--- src/rtl/counter_tree_acc_pkg.sv ---
`default_nettype none
// +----------------------------------------------------------------------+
// | Package : cct_pkg                                                    |
// | Purpose : Shared types and elaboration helpers for counter_tree_acc. |
// |           grp_state_t  - accumulation group FSM state                |
// |           out_width()  - derived result width                        |
// |           csa_levels() - 3:2 reduction depth for N operand rows      |
// | Rev     : 1.0  initial parametrised release                          |
// +----------------------------------------------------------------------+
package cct_pkg;

  typedef enum logic [0:0] {
    IDLE  = 1'b0,   // no group open; next beat starts a new group
    ACCUM = 1'b1    // group open; beats add into the accumulator
  } grp_state_t;

  // Width that holds one full beat sum plus the accumulator guard bits.
  function automatic int out_width(input int n_ops, input int width,
                                   input int acc_guard);
    return width + $clog2(n_ops) + acc_guard;
  endfunction

  // Number of 3:2 counter levels needed to reduce n_ops rows to two.
  function automatic int csa_levels(input int n_ops);
    int n;
    int l;
    n = n_ops;
    l = 0;
    while (n > 2) begin
      n = n - (n / 3);
      l = l + 1;
    end
    return l;
  endfunction

endpackage
`default_nettype wire

--- src/rtl/counter_tree_acc_if.sv ---
`default_nettype none
// +----------------------------------------------------------------------+
// | Interface : counter_tree_acc_if                                      |
// | Purpose   : Operand input stream and group result stream.            |
// |   in_valid/in_ready/in_ops/in_last : operand beat handshake          |
// |   out_valid/out_ready/out_sum/out_ovf/out_beats : result handshake   |
// |   slave  modport : the accumulator block                             |
// |   master modport : the producer/consumer around it                   |
// | Rev       : 1.0  initial parametrised release                        |
// +----------------------------------------------------------------------+
interface counter_tree_acc_if
  import cct_pkg::*;
#(
  parameter int N_OPS     = 5,
  parameter int WIDTH     = 5,
  parameter int ACC_GUARD = 4,
  parameter int OUT_W     = out_width(N_OPS, WIDTH, ACC_GUARD),
  parameter int CNT_W     = 8
) ();

  logic                   in_valid;
  logic                   in_ready;
  logic [N_OPS*WIDTH-1:0] in_ops;
  logic                   in_last;
  logic                   out_valid;
  logic                   out_ready;
  logic [OUT_W-1:0]       out_sum;
  logic                   out_ovf;
  logic [CNT_W-1:0]       out_beats;

  modport slave (
    input  in_valid, in_ops, in_last, out_ready,
    output in_ready, out_valid, out_sum, out_ovf, out_beats
  );

  modport master (
    output in_valid, in_ops, in_last, out_ready,
    input  in_ready, out_valid, out_sum, out_ovf, out_beats
  );

endinterface
`default_nettype wire

--- src/rtl/counter_tree_acc_csa_row.sv ---
`default_nettype none
// +----------------------------------------------------------------------+
// | Module  : csa_row                                                    |
// | Purpose : One row of 3:2 counters (full adders without carry chain). |
// |   a_i, b_i, c_i : three addend vectors                               |
// |   sum_o         : bitwise sum                                        |
// |   carry_o       : majority vector already shifted to weight 2^(i+1)  |
// | Rev     : 1.0  initial parametrised release                          |
// +----------------------------------------------------------------------+
module csa_row #(
  parameter int WIDTH = 5
) (
  input  wire logic [WIDTH-1:0] a_i,
  input  wire logic [WIDTH-1:0] b_i,
  input  wire logic [WIDTH-1:0] c_i,
  output logic      [WIDTH-1:0] sum_o,
  output logic      [WIDTH-1:0] carry_o
);

  assign sum_o = a_i ^ b_i ^ c_i;

  // Carry out of the top bit falls outside the modulo-2^WIDTH result.
  assign carry_o = {(a_i[WIDTH-2:0] & b_i[WIDTH-2:0]) |
                    (a_i[WIDTH-2:0] & c_i[WIDTH-2:0]) |
                    (b_i[WIDTH-2:0] & c_i[WIDTH-2:0]), 1'b0};

endmodule
`default_nettype wire

--- src/rtl/counter_tree_acc.sv ---
`default_nettype none
// +----------------------------------------------------------------------+
// | Module  : counter_tree_acc                                           |
// | Purpose : Sums N_OPS operands per beat through a registered 3:2      |
// |           counter tree and carry-propagate add, then accumulates     |
// |           beats into groups closed by in_last, with sticky overflow  |
// |           and a saturating beat count.                               |
// |   clk   : rising-edge clock                                          |
// |   rst_n : synchronous active-low reset                               |
// |   bus   : counter_tree_acc_if.slave (operand and result streams)     |
// |   Pipeline: S1 operand regs -> S2 tree regs -> S3 add/accumulate     |
// |             into the output register (3-cycle latency).              |
// | Rev     : 1.0  initial parametrised release                          |
// +----------------------------------------------------------------------+
module counter_tree_acc
  import cct_pkg::*;
#(
  parameter int N_OPS     = 5,
  parameter int WIDTH     = 5,
  parameter int SIGNED    = 0,
  parameter int ACC_GUARD = 4,
  parameter int OUT_W     = out_width(N_OPS, WIDTH, ACC_GUARD),
  parameter int CNT_W     = 8
) (
  input  wire logic         clk,
  input  wire logic         rst_n,
  counter_tree_acc_if.slave bus
);

  localparam int N_CSA = N_OPS - 2;     // each 3:2 row removes one operand row
  localparam int EXT_W = OUT_W - WIDTH;

  // ---------------------------------------------------------------- state
  logic             s1_valid_q;
  logic             s1_last_q;
  logic [OUT_W-1:0] s1_ops_q [N_OPS];
  logic             s2_valid_q;
  logic             s2_last_q;
  logic [OUT_W-1:0] s2_sum_q;
  logic [OUT_W-1:0] s2_carry_q;
  grp_state_t       state_q;
  logic [OUT_W-1:0] acc_q;
  logic             ovf_q;
  logic [CNT_W-1:0] beats_q;
  logic             out_valid_q;
  logic [OUT_W-1:0] out_sum_q;
  logic             out_ovf_q;
  logic [CNT_W-1:0] out_beats_q;

  // ----------------------------------------------------------- next state
  logic [OUT_W-1:0] ops_ext_d [N_OPS];
  logic [OUT_W-1:0] s2_sum_d;
  logic [OUT_W-1:0] s2_carry_d;
  logic [OUT_W-1:0] acc_d;
  logic             ovf_d;
  logic [CNT_W-1:0] beats_d;

  logic             en;
  logic             accept;
  logic [OUT_W-1:0] beat_sum;
  logic [OUT_W:0]   add_full;
  logic             add_ovf;

  // A result waiting on a busy consumer freezes the whole pipeline.
  assign en            = !(out_valid_q && !bus.out_ready);
  assign bus.in_ready  = en && rst_n;
  assign accept        = bus.in_valid && bus.in_ready;

  assign bus.out_valid = out_valid_q;
  assign bus.out_sum   = out_sum_q;
  assign bus.out_ovf   = out_ovf_q;
  assign bus.out_beats = out_beats_q;

  // ------------------------------------------------- operand extension
  for (genvar k = 0; k < N_OPS; k++) begin : g_ext
    logic [WIDTH-1:0] op;
    assign op = bus.in_ops[k*WIDTH +: WIDTH];
    assign ops_ext_d[k] = (SIGNED != 0) ? {{EXT_W{op[WIDTH-1]}}, op}
                                        : {{EXT_W{1'b0}}, op};
  end

  // ------------------------------------------------- 3:2 reduction tree
  // Rows form a FIFO: rows 0..N_OPS-1 are the operands, and counter i eats
  // rows 3i..3i+2 and appends its sum/carry as rows N_OPS+2i, N_OPS+2i+1.
  // Every row a counter reads was produced by an earlier counter, and the
  // last counter's two outputs are the only rows left unconsumed.
  for (genvar i = 0; i < N_CSA; i++) begin : g_csa
    logic [OUT_W-1:0] row_s;
    logic [OUT_W-1:0] row_c;
    for (genvar k = 0; k < 3; k++) begin : g_src
      localparam int IDX = 3*i + k;
      logic [OUT_W-1:0] row;
      if (IDX < N_OPS) begin : g_op
        assign row = s1_ops_q[IDX];
      end else if (((IDX - N_OPS) % 2) == 0) begin : g_sum
        assign row = g_csa[(IDX - N_OPS) / 2].row_s;
      end else begin : g_car
        assign row = g_csa[(IDX - N_OPS) / 2].row_c;
      end
    end
    csa_row #(.WIDTH(OUT_W)) u_csa (
      .a_i     (g_src[0].row),
      .b_i     (g_src[1].row),
      .c_i     (g_src[2].row),
      .sum_o   (row_s),
      .carry_o (row_c)
    );
  end

  assign s2_sum_d   = g_csa[N_CSA-1].row_s;
  assign s2_carry_d = g_csa[N_CSA-1].row_c;

  // ------------------------------------------- S3 add and accumulate
  always_comb begin
    beat_sum = s2_sum_q + s2_carry_q;
    add_full = {1'b0, acc_q} + {1'b0, beat_sum};
    if (SIGNED != 0) begin
      add_ovf = (acc_q[OUT_W-1] == beat_sum[OUT_W-1]) &&
                (add_full[OUT_W-1] != acc_q[OUT_W-1]);
    end else begin
      add_ovf = add_full[OUT_W];
    end

    acc_d   = beat_sum;
    beats_d = CNT_W'(1);
    ovf_d   = 1'b0;
    if (state_q == ACCUM) begin
      acc_d   = add_full[OUT_W-1:0];
      beats_d = (beats_q == {CNT_W{1'b1}}) ? beats_q : beats_q + CNT_W'(1);
      ovf_d   = ovf_q | add_ovf;
    end
  end

  // --------------------------------------- pipeline, FSM, output register
  always_ff @(posedge clk) begin
    if (!rst_n) begin
      s1_valid_q  <= 1'b0;
      s1_last_q   <= 1'b0;
      for (int k = 0; k < N_OPS; k++) s1_ops_q[k] <= '0;
      s2_valid_q  <= 1'b0;
      s2_last_q   <= 1'b0;
      s2_sum_q    <= '0;
      s2_carry_q  <= '0;
      state_q     <= IDLE;
      acc_q       <= '0;
      ovf_q       <= 1'b0;
      beats_q     <= '0;
      out_valid_q <= 1'b0;
      out_sum_q   <= '0;
      out_ovf_q   <= 1'b0;
      out_beats_q <= '0;
    end else if (en) begin
      s1_valid_q <= accept;
      if (accept) begin
        s1_last_q <= bus.in_last;
        for (int k = 0; k < N_OPS; k++) s1_ops_q[k] <= ops_ext_d[k];
      end

      s2_valid_q <= s1_valid_q;
      if (s1_valid_q) begin
        s2_last_q  <= s1_last_q;
        s2_sum_q   <= s2_sum_d;
        s2_carry_q <= s2_carry_d;
      end

      // en=1 with a pending result means it is being taken this cycle.
      out_valid_q <= 1'b0;
      if (s2_valid_q) begin
        acc_q   <= acc_d;
        ovf_q   <= ovf_d;
        beats_q <= beats_d;
        if (s2_last_q) begin
          out_valid_q <= 1'b1;
          out_sum_q   <= acc_d;
          out_ovf_q   <= ovf_d;
          out_beats_q <= beats_d;
          state_q     <= IDLE;
        end else begin
          state_q     <= ACCUM;
        end
      end
    end
  end

endmodule
`default_nettype wire

--- src/flat_wrapper.sv ---
// flat-port wrapper written by rule: the top's interface ports become plain ports
module counter_tree_acc_flat import cct_pkg::*;
#(
  parameter int N_OPS     = 5,
  parameter int WIDTH     = 5,
  parameter int SIGNED    = 0,
  parameter int ACC_GUARD = 4,
  parameter int OUT_W     = out_width(N_OPS, WIDTH, ACC_GUARD),
  parameter int CNT_W     = 8
)
  (clk, rst_n, bus_in_valid, bus_in_ops, bus_in_last, bus_out_ready, bus_in_ready, bus_out_valid, bus_out_sum, bus_out_ovf, bus_out_beats);
  counter_tree_acc_if #(.N_OPS(N_OPS), .WIDTH(WIDTH), .ACC_GUARD(ACC_GUARD), .OUT_W(OUT_W), .CNT_W(CNT_W)) bus_i ();
  input  wire logic clk;
  input  wire logic rst_n;
  input wire logic [$bits(bus_i.in_valid)-1:0] bus_in_valid;
  input wire logic [$bits(bus_i.in_ops)-1:0] bus_in_ops;
  input wire logic [$bits(bus_i.in_last)-1:0] bus_in_last;
  input wire logic [$bits(bus_i.out_ready)-1:0] bus_out_ready;
  output wire logic [$bits(bus_i.in_ready)-1:0] bus_in_ready;
  output wire logic [$bits(bus_i.out_valid)-1:0] bus_out_valid;
  output wire logic [$bits(bus_i.out_sum)-1:0] bus_out_sum;
  output wire logic [$bits(bus_i.out_ovf)-1:0] bus_out_ovf;
  output wire logic [$bits(bus_i.out_beats)-1:0] bus_out_beats;
  assign bus_i.in_valid = bus_in_valid;
  assign bus_i.in_ops = bus_in_ops;
  assign bus_i.in_last = bus_in_last;
  assign bus_i.out_ready = bus_out_ready;
  assign bus_in_ready = bus_i.in_ready;
  assign bus_out_valid = bus_i.out_valid;
  assign bus_out_sum = bus_i.out_sum;
  assign bus_out_ovf = bus_i.out_ovf;
  assign bus_out_beats = bus_i.out_beats;
  counter_tree_acc #(.N_OPS(N_OPS), .WIDTH(WIDTH), .SIGNED(SIGNED), .ACC_GUARD(ACC_GUARD), .OUT_W(OUT_W), .CNT_W(CNT_W)) u_core (.clk(clk), .rst_n(rst_n), .bus(bus_i));
endmodule
--- config.mk ---
export PLATFORM = asap7
export DESIGN_NAME = counter_tree_acc_flat
export DESIGN_NICKNAME = d
export VERILOG_FILES = /design/src/rtl/counter_tree_acc_pkg.sv /design/src/rtl/counter_tree_acc_if.sv /design/src/rtl/counter_tree_acc_csa_row.sv /design/src/rtl/counter_tree_acc.sv /design/src/flat_wrapper.sv
export SDC_FILE = /design/constraint.sdc
export NUM_CORES = 1
export LEC_CHECK = 0
export BUFFER_PORTS_ARGS = -buffer_cell BUFx2_ASAP7_75t_R
export CORE_ASPECT_RATIO = 0.6
export CORE_MARGIN = 1.2
export CORE_UTILIZATION = 64
export CORNER = TC
export DETAILED_ROUTE_END_ITERATION = 10
export PLACE_DENSITY = 0.95
export REMOVE_ABC_BUFFERS = 1
export SETUP_SLACK_MARGIN = 30.0
export SYNTH_ARGS = -nofsm -noshare
export SYNTH_HDL_FRONTEND = slang
export SYNTH_SLANG_ARGS = --single-unit
--- constraint.sdc ---
# times in ps, capacitances in fF
create_clock -name clk -period 1361 [get_ports clk]
set_input_delay 204.15 -clock clk [delete_from_list [all_inputs] [get_ports clk]]
set_output_delay 204.15 -clock clk [all_outputs]
set_load 1 [all_outputs]
==> results_dict.tcl, run 1 <==
set metrics [dict create \
    status "complete, no violations" \
    ir_drop_mv 0.644 \
    grt_pass1_vias 4285 \
    ys_top_cells_by_area "DFFHQNx1, OA211x2, AO21x1" \
    nets 601 \
    rsz0062_at_grt "no" \
    max_stage_delay_ps 30 \
    synth.avg_cell_area_sq_um 0.126 \
    place.gp.congestion 0.577 \
    synth_top_area_share_pct 37.3 \
    mostFrequentLayoutCells "DFFHQNx1, INVx1, BUFx2" \
    die_height_um 10.3 \
    drtAntennaViolNets 0 \
    clock_skew_ps 4.66 \
    track_usage_pct 9.76 \
    wl_m3_um 562 \
    drive_above_1_share_pct 33.2 \
    setup_tns_ps 0 \
    grt_overflow_total 0 \
    swShare_pct 28.6 \
    vias_per_cell 7.65 \
    worst_slack_ps 858 \
    htree_num_levels 3 \
    path_cells "BUFx2 -> OR2x2 -> AND2x2 -> BUFx2" \
    p_per_area_nw_per_um2 2190 \
    clk_latency_ps 65 \
    path_clk_slew_ps 24 \
    routed_wl_um 1240 \
    fin_crit_sh_pct 37.0 \
    port_buffers 52 \
    clockBufferDepth 2 \
    synth_cells 520 \
    drt_iter0_drc 168 \
    core_area_sq_um 98.4 \
    yosysWarnings 1 \
    tightestPinTransition_ps 200 \
    finalCoreUtilization_pct 71.5 \
    intPower_uw 110 \
    cts_num_sinks 84 \
    cpMostUsedCell "BUFx2" \
    routedLengthm2_um 453 \
    cts_tree "done" \
    arrival_ps 299 \
    p_leak_uw 0.0638 \
    rows 28 \
    pwr-share-seq_pct 52.4 \
    pwr-share-comb_pct 18.9 \
    dpl.hpwl_um 908 \
    slowest_stage "OR2x2" \
    worst-path-max-fanout 5 \
    end_kind "primary output" \
    p_sw_uw 44.1 \
    cts_buffers 9 \
    grt_pass1_wl_um 2000 \
    cts_resized 0 \
    antenna_cells 0 \
    setup_viol 0 \
    hold_violations 0 \
    die-area_sq_um 159 \
    postCtsSetupRepairBufs 0 \
    maxSlewHeadroom_pct 37.5 \
    final_common_cell "DFFHQNx1" \
    power.share.clock_pct 28.7 \
    start_util_pct 66.8 \
    synth_top_cell_by_area "DFFHQNx1" \
    syn2layout_area_growth_pct 6.99 \
    ys_types 38 \
    drv_slew 0 \
    grt_max_degree 84 \
    critPathLaunchType "input pin" \
    cts-root-buf "BUFx4" \
    total_power_uw 154 \
    min_path_type "reg2reg" \
    dpl_worst_slack_ps 831 \
    fin_crit_ps 503 \
    synth-seq-cells 84 \
    path_class "in2out" \
    syn_area_sq_um 65.7 \
    hold_buffers 0 \
    synth-seq-area-share_pct 37.3 \
    fmax_ghz 1.99 \
    ff2ff_setup_slack_ps 858 \
    fp.dieW_um 15.5 \
    drv_cap 0 \
    vias 4696 \
    drt_first_pass_iters 4 \
    crit_required_ps 1157 \
    route.m4.wl_um 166 \
    wl_per_cell_um 2.02 \
    io_pins 53 \
    drc 0 \
]
==> flip-flops by register name, summed over array words and instances (netlist names), 5 cells and up <==
name                  count
u_core.acc_q             12
u_core.s1_ops_q          25
u_core.bus.out_beats      8
u_core.s2_sum_q           6
u_core.s2_carry_q         5
u_core.bus.out_sum       12
u_core.beats_q            8
==> stage by stage <==
step	hold WS [ps]	cell area [sq um]	cells
after floorplan	50.6	63.2	489
after global placement	52.7	68.7	598
after detailed placement	53.4	68.7	598
after CTS	53.2	70.3	614
after global routing	55.7	70.3	614
final	53.5	70.3	614
==> final cells by class <==
type	count	area (sq um)
clock buffers	13	1.43
repair buffers	53	3.88
well taps	56	1.63
multi-input cells	322	35.0
clock inverters	3	0.219
inverters	83	3.65
flip-flops and latches	84	24.5
fillers	474	28.1
==> worst max-delay path: cells and delay by family <==
| family | cells | cell delay (ps) |
|---|---|---|
| buffers and inverters | 2 | 38 |
| and+or+nand+nor | 2 | 56 |
==> cell families after synthesis <==
family | Yosys count | synth area share, %
adders and majority gates | 24 | 6.79
AOI/OAI and AO/OA | 130 | 21.3
buffers and inverters | 114 | 9.45
and+or+nand+nor | 148 | 20.3
xor gates and xnor gates | 20 | 4.90
DFF | 84 | 37.3
==> path summary, 6_finish.rpt <==
| path | start | to | cells past startpoint |
|---|---|---|---|
| setup / recovery | bus_out_ready | bus_in_ready | 4 |
| hold / removal | u_core.bus.out_beats[1] | u_core.bus.out_beats[1] | 1 |
| setup reg to reg | u_core.s2_sum_q[2] | u_core.acc_q[9] | 10 |
| hold reg to reg | u_core.bus.out_beats[1] | u_core.bus.out_beats[1] | 1 |
==> power groups by stage <==
stage                     logic [uW]  registers (uW)  clock network, uW
after floorplan                 23.4            83.1                  0
after CTS                       29.0            80.5               44.4
after global placement          28.1            83.5                  0
after global routing            30.3            80.8               46.7
after detailed placement        28.8            83.6                  0
final                           29.1            80.6               44.2
==> synthesized netlist by cell type <==
library cell   n
MAJx2          6
XNOR2x2       12
AOI21x1        4
BUFx4f         2
OR2x2          9
DFFHQNx1      84
AND3x2         1
AND5x1         1
OR5x1          4
OA211x2       36
OA22x2         1
OA222x2        1
OAI22x1        1
AOI211x1       2
AND3x1        40
AO21x1        43
AO22x1         1
AO21x2         1
AO32x1         9
BUFx2         26
NOR2x1        14
OR3x1         17
NAND2x1       32
OAI21x1        8
INVx1         82
AO221x1        2
BUFx6f         3
OR4x1          4
FAx1          18
NOR3x1         1
XNOR2x1        1
AO211x2        1
INVx2          1
AND2x2        19
OA21x2        20
XOR2x2         7
AND4x1         5
OR3x2          1
==> per-layer routing <==
metal / vias up / global-route usage [%] / share of wire [%]
M1: 1774 / - / -
M5: 0 / 3.47 / 4.6
M2: 2475 / 22.6 / 37
M3: 398 / 18.1 / 45
M4: 49 / 3.55 / 13
M6: 0 / 0 / 0
M7: - / 0 / 0
Note: power is estimated with default switching activity, not from simulation.
==> inputs of run 2 (changes only) <==
CORE_UTILIZATION = 54   (was 64)
PLACE_DENSITY = 0.87   (was 0.95)
clock period = 420 ps   (was 1361 ps; I/O delays follow)
==> run 2 against run 1 <==
Flip-flop and latch count is the same; cell area grew 2.5%; clock skew shrank 0.41 ps; largest power group unchanged; critical endpoint is now u_core.bus.out_sum[7]; critical path depth grew 9; global-route usage shrank 1.5 points.
==> results_dict.tcl, run 2 (synthesis results as in run 1) <==
set metrics [dict create \
    placed_area_sq_um 70.0 \
    drv_cap 0 \
    fin_crit_ps 398 \
    syn2layout_area_growth_pct 9.63 \
    track_usage_pct 8.23 \
    min_path_type "in2reg" \
    end_kind "flop" \
    p_sw_uw 138 \
    swShare_pct 27.8 \
    pwr-share-seq_pct 52.2 \
    htree_num_levels 3 \
    antenna_cells 0 \
    clk_latency_ps 64 \
    intPower_uw 358 \
    route.m4.wl_um 137 \
    maxSlewHeadroom_pct 44.4 \
    routed_wl_um 1210 \
    critPathLaunchType "flop" \
    hold_violations 0 \
    nets 620 \
    final_common_cell "DFFHQNx1" \
    r2r_start "u_core.s2_carry_q[2]" \
    status "complete, no violations" \
    p_leak_uw 0.0669 \
    drv_slew 0 \
    rsz0062_at_grt "yes" \
    fmax_ghz 2.51 \
    m4_usage_pct 2.76 \
    vias_per_cell 7.36 \
    routedLengthm2_um 489 \
    regMostFlops "u_core.s1_ops_q" \
    arrival_ps 451 \
    r2r_end "u_core.bus.out_sum[7]" \
    finalCoreUtilization_pct 60.6 \
    drive_above_1_share_pct 35.5 \
    largest_reg_flops 25 \
    drtAntennaViolNets 0 \
    io_pins 53 \
    drt_iter0_drc 156 \
    cts-root-buf "BUFx4" \
    path_clk_slew_ps 24 \
    cts_num_sinks 84 \
    cts_tree "done" \
    die_height_um 10.9 \
    cts_buffers 9 \
    grt_overflow_total 0 \
    ff2ff_setup_slack_ps 22 \
    post-place-cells 617 \
    crit_path_end "u_core.bus.out_sum[7]" \
    drc 0 \
    wl_m3_um 537 \
    fin_crit_sh_pct 94.9 \
    crit_required_ps 472 \
    drt_first_pass_iters 3 \
    min_from "bus_in_ops[11]" \
    place.gp.congestion 0.551 \
    vias 4691 \
    stdcell_count 637 \
    rows 31 \
    busiest_layer "M2" \
    p_per_area_nw_per_um2 6870 \
    hold_buffers 0 \
    pwr-share-comb_pct 20.1 \
    clock_skew_ps 4.25 \
    wl_per_cell_um 1.90 \
    design_area_sq_um 72.1 \
    core_area_sq_um 119 \
    power.share.clock_pct 27.8 \
    ir_drop_mv 1.95 \
    fp.dieW_um 16.6 \
    path_class "reg2reg" \
    grt_pass1_wl_um 2000 \
    mostFrequentLayoutCells "DFFHQNx1, INVx1, BUFx2" \
    worst-path-max-fanout 7 \
    grt_pass1_vias 4409 \
    clockBufferDepth 2 \
    gr-usage-m2_pct 20.1 \
    total_power_uw 495 \
    die-area_sq_um 182 \
    dpl.hpwl_um 873 \
    start_util_pct 55.3 \
    port_buffers 52 \
    ff2ff_path_depth 13 \
    setup_viol 0 \
    tightestPinTransition_ps 178 \
    m3_usage_pct 14.7 \
    crit_start "u_core.s2_carry_q[2]" \
    grt_max_degree 42 \
]
==> run 2: cell count changes in the layout (fill, tap and decap cells not counted) <==
cell | previous run | this run
INVx2 | 1 | 3
BUFx3 | 1 | 19
INVx1 | 82 | 80
INVx3 | 3 | 1
AO21x2 | 1 | 2
==> run 2: how the worst min path moves through the flow <==
stage	to	slack, ps	cells past startpoint
after floorplan	u_core.bus.out_beats[1]	51	1
final	u_core.s1_ops_q[0][11]	17	2
after global routing	u_core.s1_ops_q[0][22]	13	2
after global placement	u_core.bus.out_beats[1]	52	1
after detailed placement	u_core.bus.out_beats[1]	53	1
after CTS	u_core.s1_ops_q[0][8]	16	2
==> run 2: area by class of cell <==
type	count	area, sq um
fill	584	46.8
inverter	83	3.67
clock inverter	1	0.0729
tap	62	1.81
clock buffer	13	1.43
sequential	84	24.5
multi-input combinational	323	35.1
timing repair buffer	71	5.45
==> run 2: what timing repair did <==
action | in CTS | in global routing
pin swaps | 7 | 10
resized for setup | 3 | 0
setup buffers | 4 | 1
setup endpoints to repair | 14 | 12
gates cloned | 1 | 0
==> run 2: power by group through the flow <==
stage                     clock network, uW  registers (uW)  logic (uW)
after detailed placement                  0             268        96.7
after global routing                    146             259         104
after floorplan                           0             269        75.7
after CTS                               138             258        98.9
after global placement                    0             268        95.3
final                                   137             258        99.3
==> run 2: worst max-delay path, stage by stage, from the launching register on <==
cell      delay, ps
DFFHQNx1         59
NOR2x1           19
FAx1             31
MAJx2            36
OAI21x1          16
INVx2            14
FAx1             41
BUFx3            31
OR3x1            30
AOI211x1         14
AO21x1           23
AO211x2          27
OR3x1            18
AND3x1           25
==> run 2: per-layer routing <==
| layer | vias to the layer above | part of all wire, % |
|---|---|---|
| M1 | 1812 | - |
| M2 | 2483 | 40 |
| M5 | 0 | 3.8 |
| M7 | - | 0 |
| M3 | 352 | 44 |
| M4 | 44 | 11 |
| M6 | 0 | 0 |
==> run 2: through the flow <==
stage / hold slack, ps / setup WS [ps] / setup TNS [ps]
2_1_floorplan: 50.6 / -32.5 / -260
3_3_place_gp: 52.4 / 19.0 / 0
3_5_place_dp: 53.0 / 6.01 / 0
4_1_cts: 16.0 / 24.4 / 0
5_1_grt: 12.8 / 0.444 / 0
6_report: 17.3 / 21.5 / 0
==> inputs of run 3 (changes only) <==
ABC_AREA = 1   (was default)
CORE_UTILIZATION = 53   (was 54)
PLACE_DENSITY = 0.86   (was 0.87)
==> run 3 against run 2 <==
Area after synthesis shrank 3.0%; critical path depth is the same; sequential share of layout area grew 0.30 points; synthesized cell count shrank 4.2%; worst setup slack gained 26 ps; register-to-register slack gained 26 ps; via count shrank 5.9%; sequential power grew 2%; utilization grew 2.0 points; non-clock buffer count shrank 1; power grew 11%; critical path type unchanged; critical endpoint is now u_core.bus.out_sum[10]; highest routed layer unchanged.
==> results_dict.tcl, run 3 <==
set metrics [dict create \
    status "complete, no violations" \
    dpl.hpwl_um 854 \
    regMostFlops "u_core.s1_ops_q" \
    cts_buffers 9 \
    tightestPinTransition_ps 182 \
    synth-seq-cells 84 \
    setup_viol 0 \
    clock_skew_ps 5.12 \
    post-place-cells 598 \
    critPathLaunchType "flop" \
    grt_pass1_wl_um 1920 \
    synth-seq-area-share_pct 38.4 \
    final_common_cell "INVx1" \
    yosysWarnings 1 \
    min_path_type "in2reg" \
    port_buffers 52 \
    grt_max_degree 29 \
    design_area_sq_um 71.5 \
    ff2ff_path_depth 13 \
    maxSlewHeadroom_pct 43.0 \
    largest_reg_flops 25 \
    ys_types 31 \
    synthAdderAreaFrac_pct 5.76 \
    cts-root-buf "BUFx4" \
    synthTopCellsByCount "INVx1, DFFHQNx1, AOI21x1" \
    track_usage_pct 8.04 \
    grt_overflow_total 0 \
    hold_violations 0 \
    htree_num_levels 3 \
    yosys.area_share.simple_pct 13.5 \
    wl_per_cell_um 1.84 \
    path_class "reg2reg" \
    start_util_pct 55.8 \
    place.gp.congestion 0.546 \
    synth_compound_area_share_pct 30.3 \
    stdcell_count 621 \
    drive_above_1_share_pct 25.5 \
    crit_required_ps 471 \
    synth_cells 498 \
    fmax_ghz 2.69 \
    die_height_um 10.9 \
    synth_ff_type "DFFHQNx1" \
    die-area_sq_um 180 \
    synth_comb_area_leader "compound AO/OA/AOI/OAI gates" \
    grt_pass1_vias 4166 \
    syn2layout_area_growth_pct 12.2 \
    ff2ff_setup_slack_ps 48 \
    clk_latency_ps 67 \
    rsz0062_at_grt "no" \
    vias 4415 \
    fp.dieW_um 16.6 \
    antenna_cells 0 \
    drt_first_pass_iters 4 \
    path_clk_slew_ps 28 \
    worst-path-max-fanout 4 \
    mostFrequentLayoutCells "INVx1, DFFHQNx1, BUFx2" \
    clockBufferDepth 2 \
    fin_crit_ps 372 \
    crit_path_end "u_core.bus.out_sum[10]" \
    synth.avg_cell_area_sq_um 0.128 \
    drc 0 \
    end_kind "flop" \
    core_area_sq_um 114 \
    arrival_ps 424 \
    routed_wl_um 1150 \
    r2r_start "u_core.s2_sum_q[2]" \
    nets 604 \
    routedLengthm2_um 471 \
    vias_per_cell 7.11 \
    synth_top_area_share_pct 38.4 \
    cts_num_sinks 84 \
    p_leak_uw 0.0614 \
    io_pins 53 \
    route.m4.wl_um 109 \
    p_per_area_nw_per_um2 7660 \
    wl_m3_um 512 \
    drt_iter0_drc 145 \
    placed_area_sq_um 68.5 \
    synth_xor_area_share_pct 2.56 \
    fillers 549 \
    fin_crit_sh_pct 88.7 \
    cts_tree "done" \
    synth_most_common_cell "INVx1" \
    rows 30 \
    synth_top_cell_by_area "DFFHQNx1" \
    r2r_end "u_core.bus.out_sum[10]" \
    drv_slew 0 \
    crit_start "u_core.s2_sum_q[2]" \
    drv_cap 0 \
    drtAntennaViolNets 0 \
    synth-async-reset-ratio_pct 0 \
    ir_drop_mv 2.43 \
    ys_top_cells_by_area "DFFHQNx1, AOI21x1, INVx1" \
    syn_area_sq_um 63.7 \
]
[run 3: cell count changes in the layout (fill, tap and decap cells not counted), sizes merged, moves of 13 or more]
| cell | previous run | this run |
|---|---|---|
| AND3 | 41 | 5 |
| AO32 | 9 | 27 |
| AOI21 | 4 | 50 |
| INV | 84 | 100 |
| NOR2 | 14 | 34 |
| OA211 | 36 | 7 |
| OR3 | 18 | 5 |
[run 3: worst max-delay path: stages (launching register included)]
cell      delay, ps
DFFHQNx1         65
NOR2x2           21
FAx1             55
BUFx3            26
AND2x2           23
AOI21x1          14
AOI21x1          18
OAI21x1          18
OAI21x1          18
OAI21x1          27
NAND2x1          23
OAI21x1          17
NAND2x1          17
AOI21x1          14
[run 3: layer usage]
layer  vias up  track usage, %  share of wire [%]
M7           -               0                  0
M6           0               0                  0
M5           0            2.82                4.5
M4          48            2.78                9.5
M3         262            14.5                 45
M2        2384            19.3                 41
M1        1721               -                  -
[run 3: worst min-delay path by stage]
stage | from | end | slack (ps) | cells after the start
2_1_floorplan | u_core.bus.out_sum[0] | u_core.bus.out_sum[0] | 50 | 1
5_1_grt | bus_in_ops[15] | u_core.s1_ops_q[0][15] | 12 | 2
3_3_place_gp | u_core.bus.out_sum[0] | u_core.bus.out_sum[0] | 52 | 1
3_5_place_dp | u_core.bus.out_sum[0] | u_core.bus.out_sum[0] | 53 | 1
4_1_cts | bus_in_ops[15] | u_core.s1_ops_q[0][15] | 16 | 2
6_report | bus_in_last | u_core.s1_last_q | 17 | 2
[run 3: layout make-up]
type / count / area, sq um / area share [%]
multi-input combinational: 294 / 33.2 / 46.5
sequential: 84 / 24.5 / 34.3
timing repair buffer: 70 / 5.37 / 7.50
inverter: 97 / 4.27 / 5.97
clock buffer: 12 / 1.76 / 2.47
tap: 60 / 1.75 / 2.45
clock inverter: 4 / 0.612 / 0.856
[run 3: timing repair]
action                                  4_1_cts  5_1_grt
endpoints found under the setup margin        2       10
hold buffers                                  0        0
setup buffers                                 1        6
gates cloned                                  0        0
endpoints found under the hold margin         0        0
gates resized for setup                       0        3
pin swaps                                     1        8
[run 3: cell families after synthesis]
| logic type | Yosys count |
|---|---|
| simple gates | 89 |
| flops | 84 |
| xor+xnor | 10 |
| buf+inv | 120 |
| compound gates | 177 |
| fa+ha+maj | 18 |
[run 3: report_power, final]
part	switching, uW	leakage (uW)	internal (uW)
Sequential	11.6	0.0188	251
Clock	90.3	0.00290	88.1
Combinational	59.7	0.0396	46.7
[run 3: per-stage QoR]
step	setup TNS (ps)	util [%]	worst slack, ps	hold WS (ps)	total power, uW
CTS	0	62.1	31.9	16.0	548
global placement	0	60.0	40.6	52.2	375
global route	0	62.6	32.3	12.0	563
floorplan	-353	-	-44.1	49.5	358
finish	0	62.6	47.6	17.0	548
detailed placement	0	60.0	30.5	53.1	377
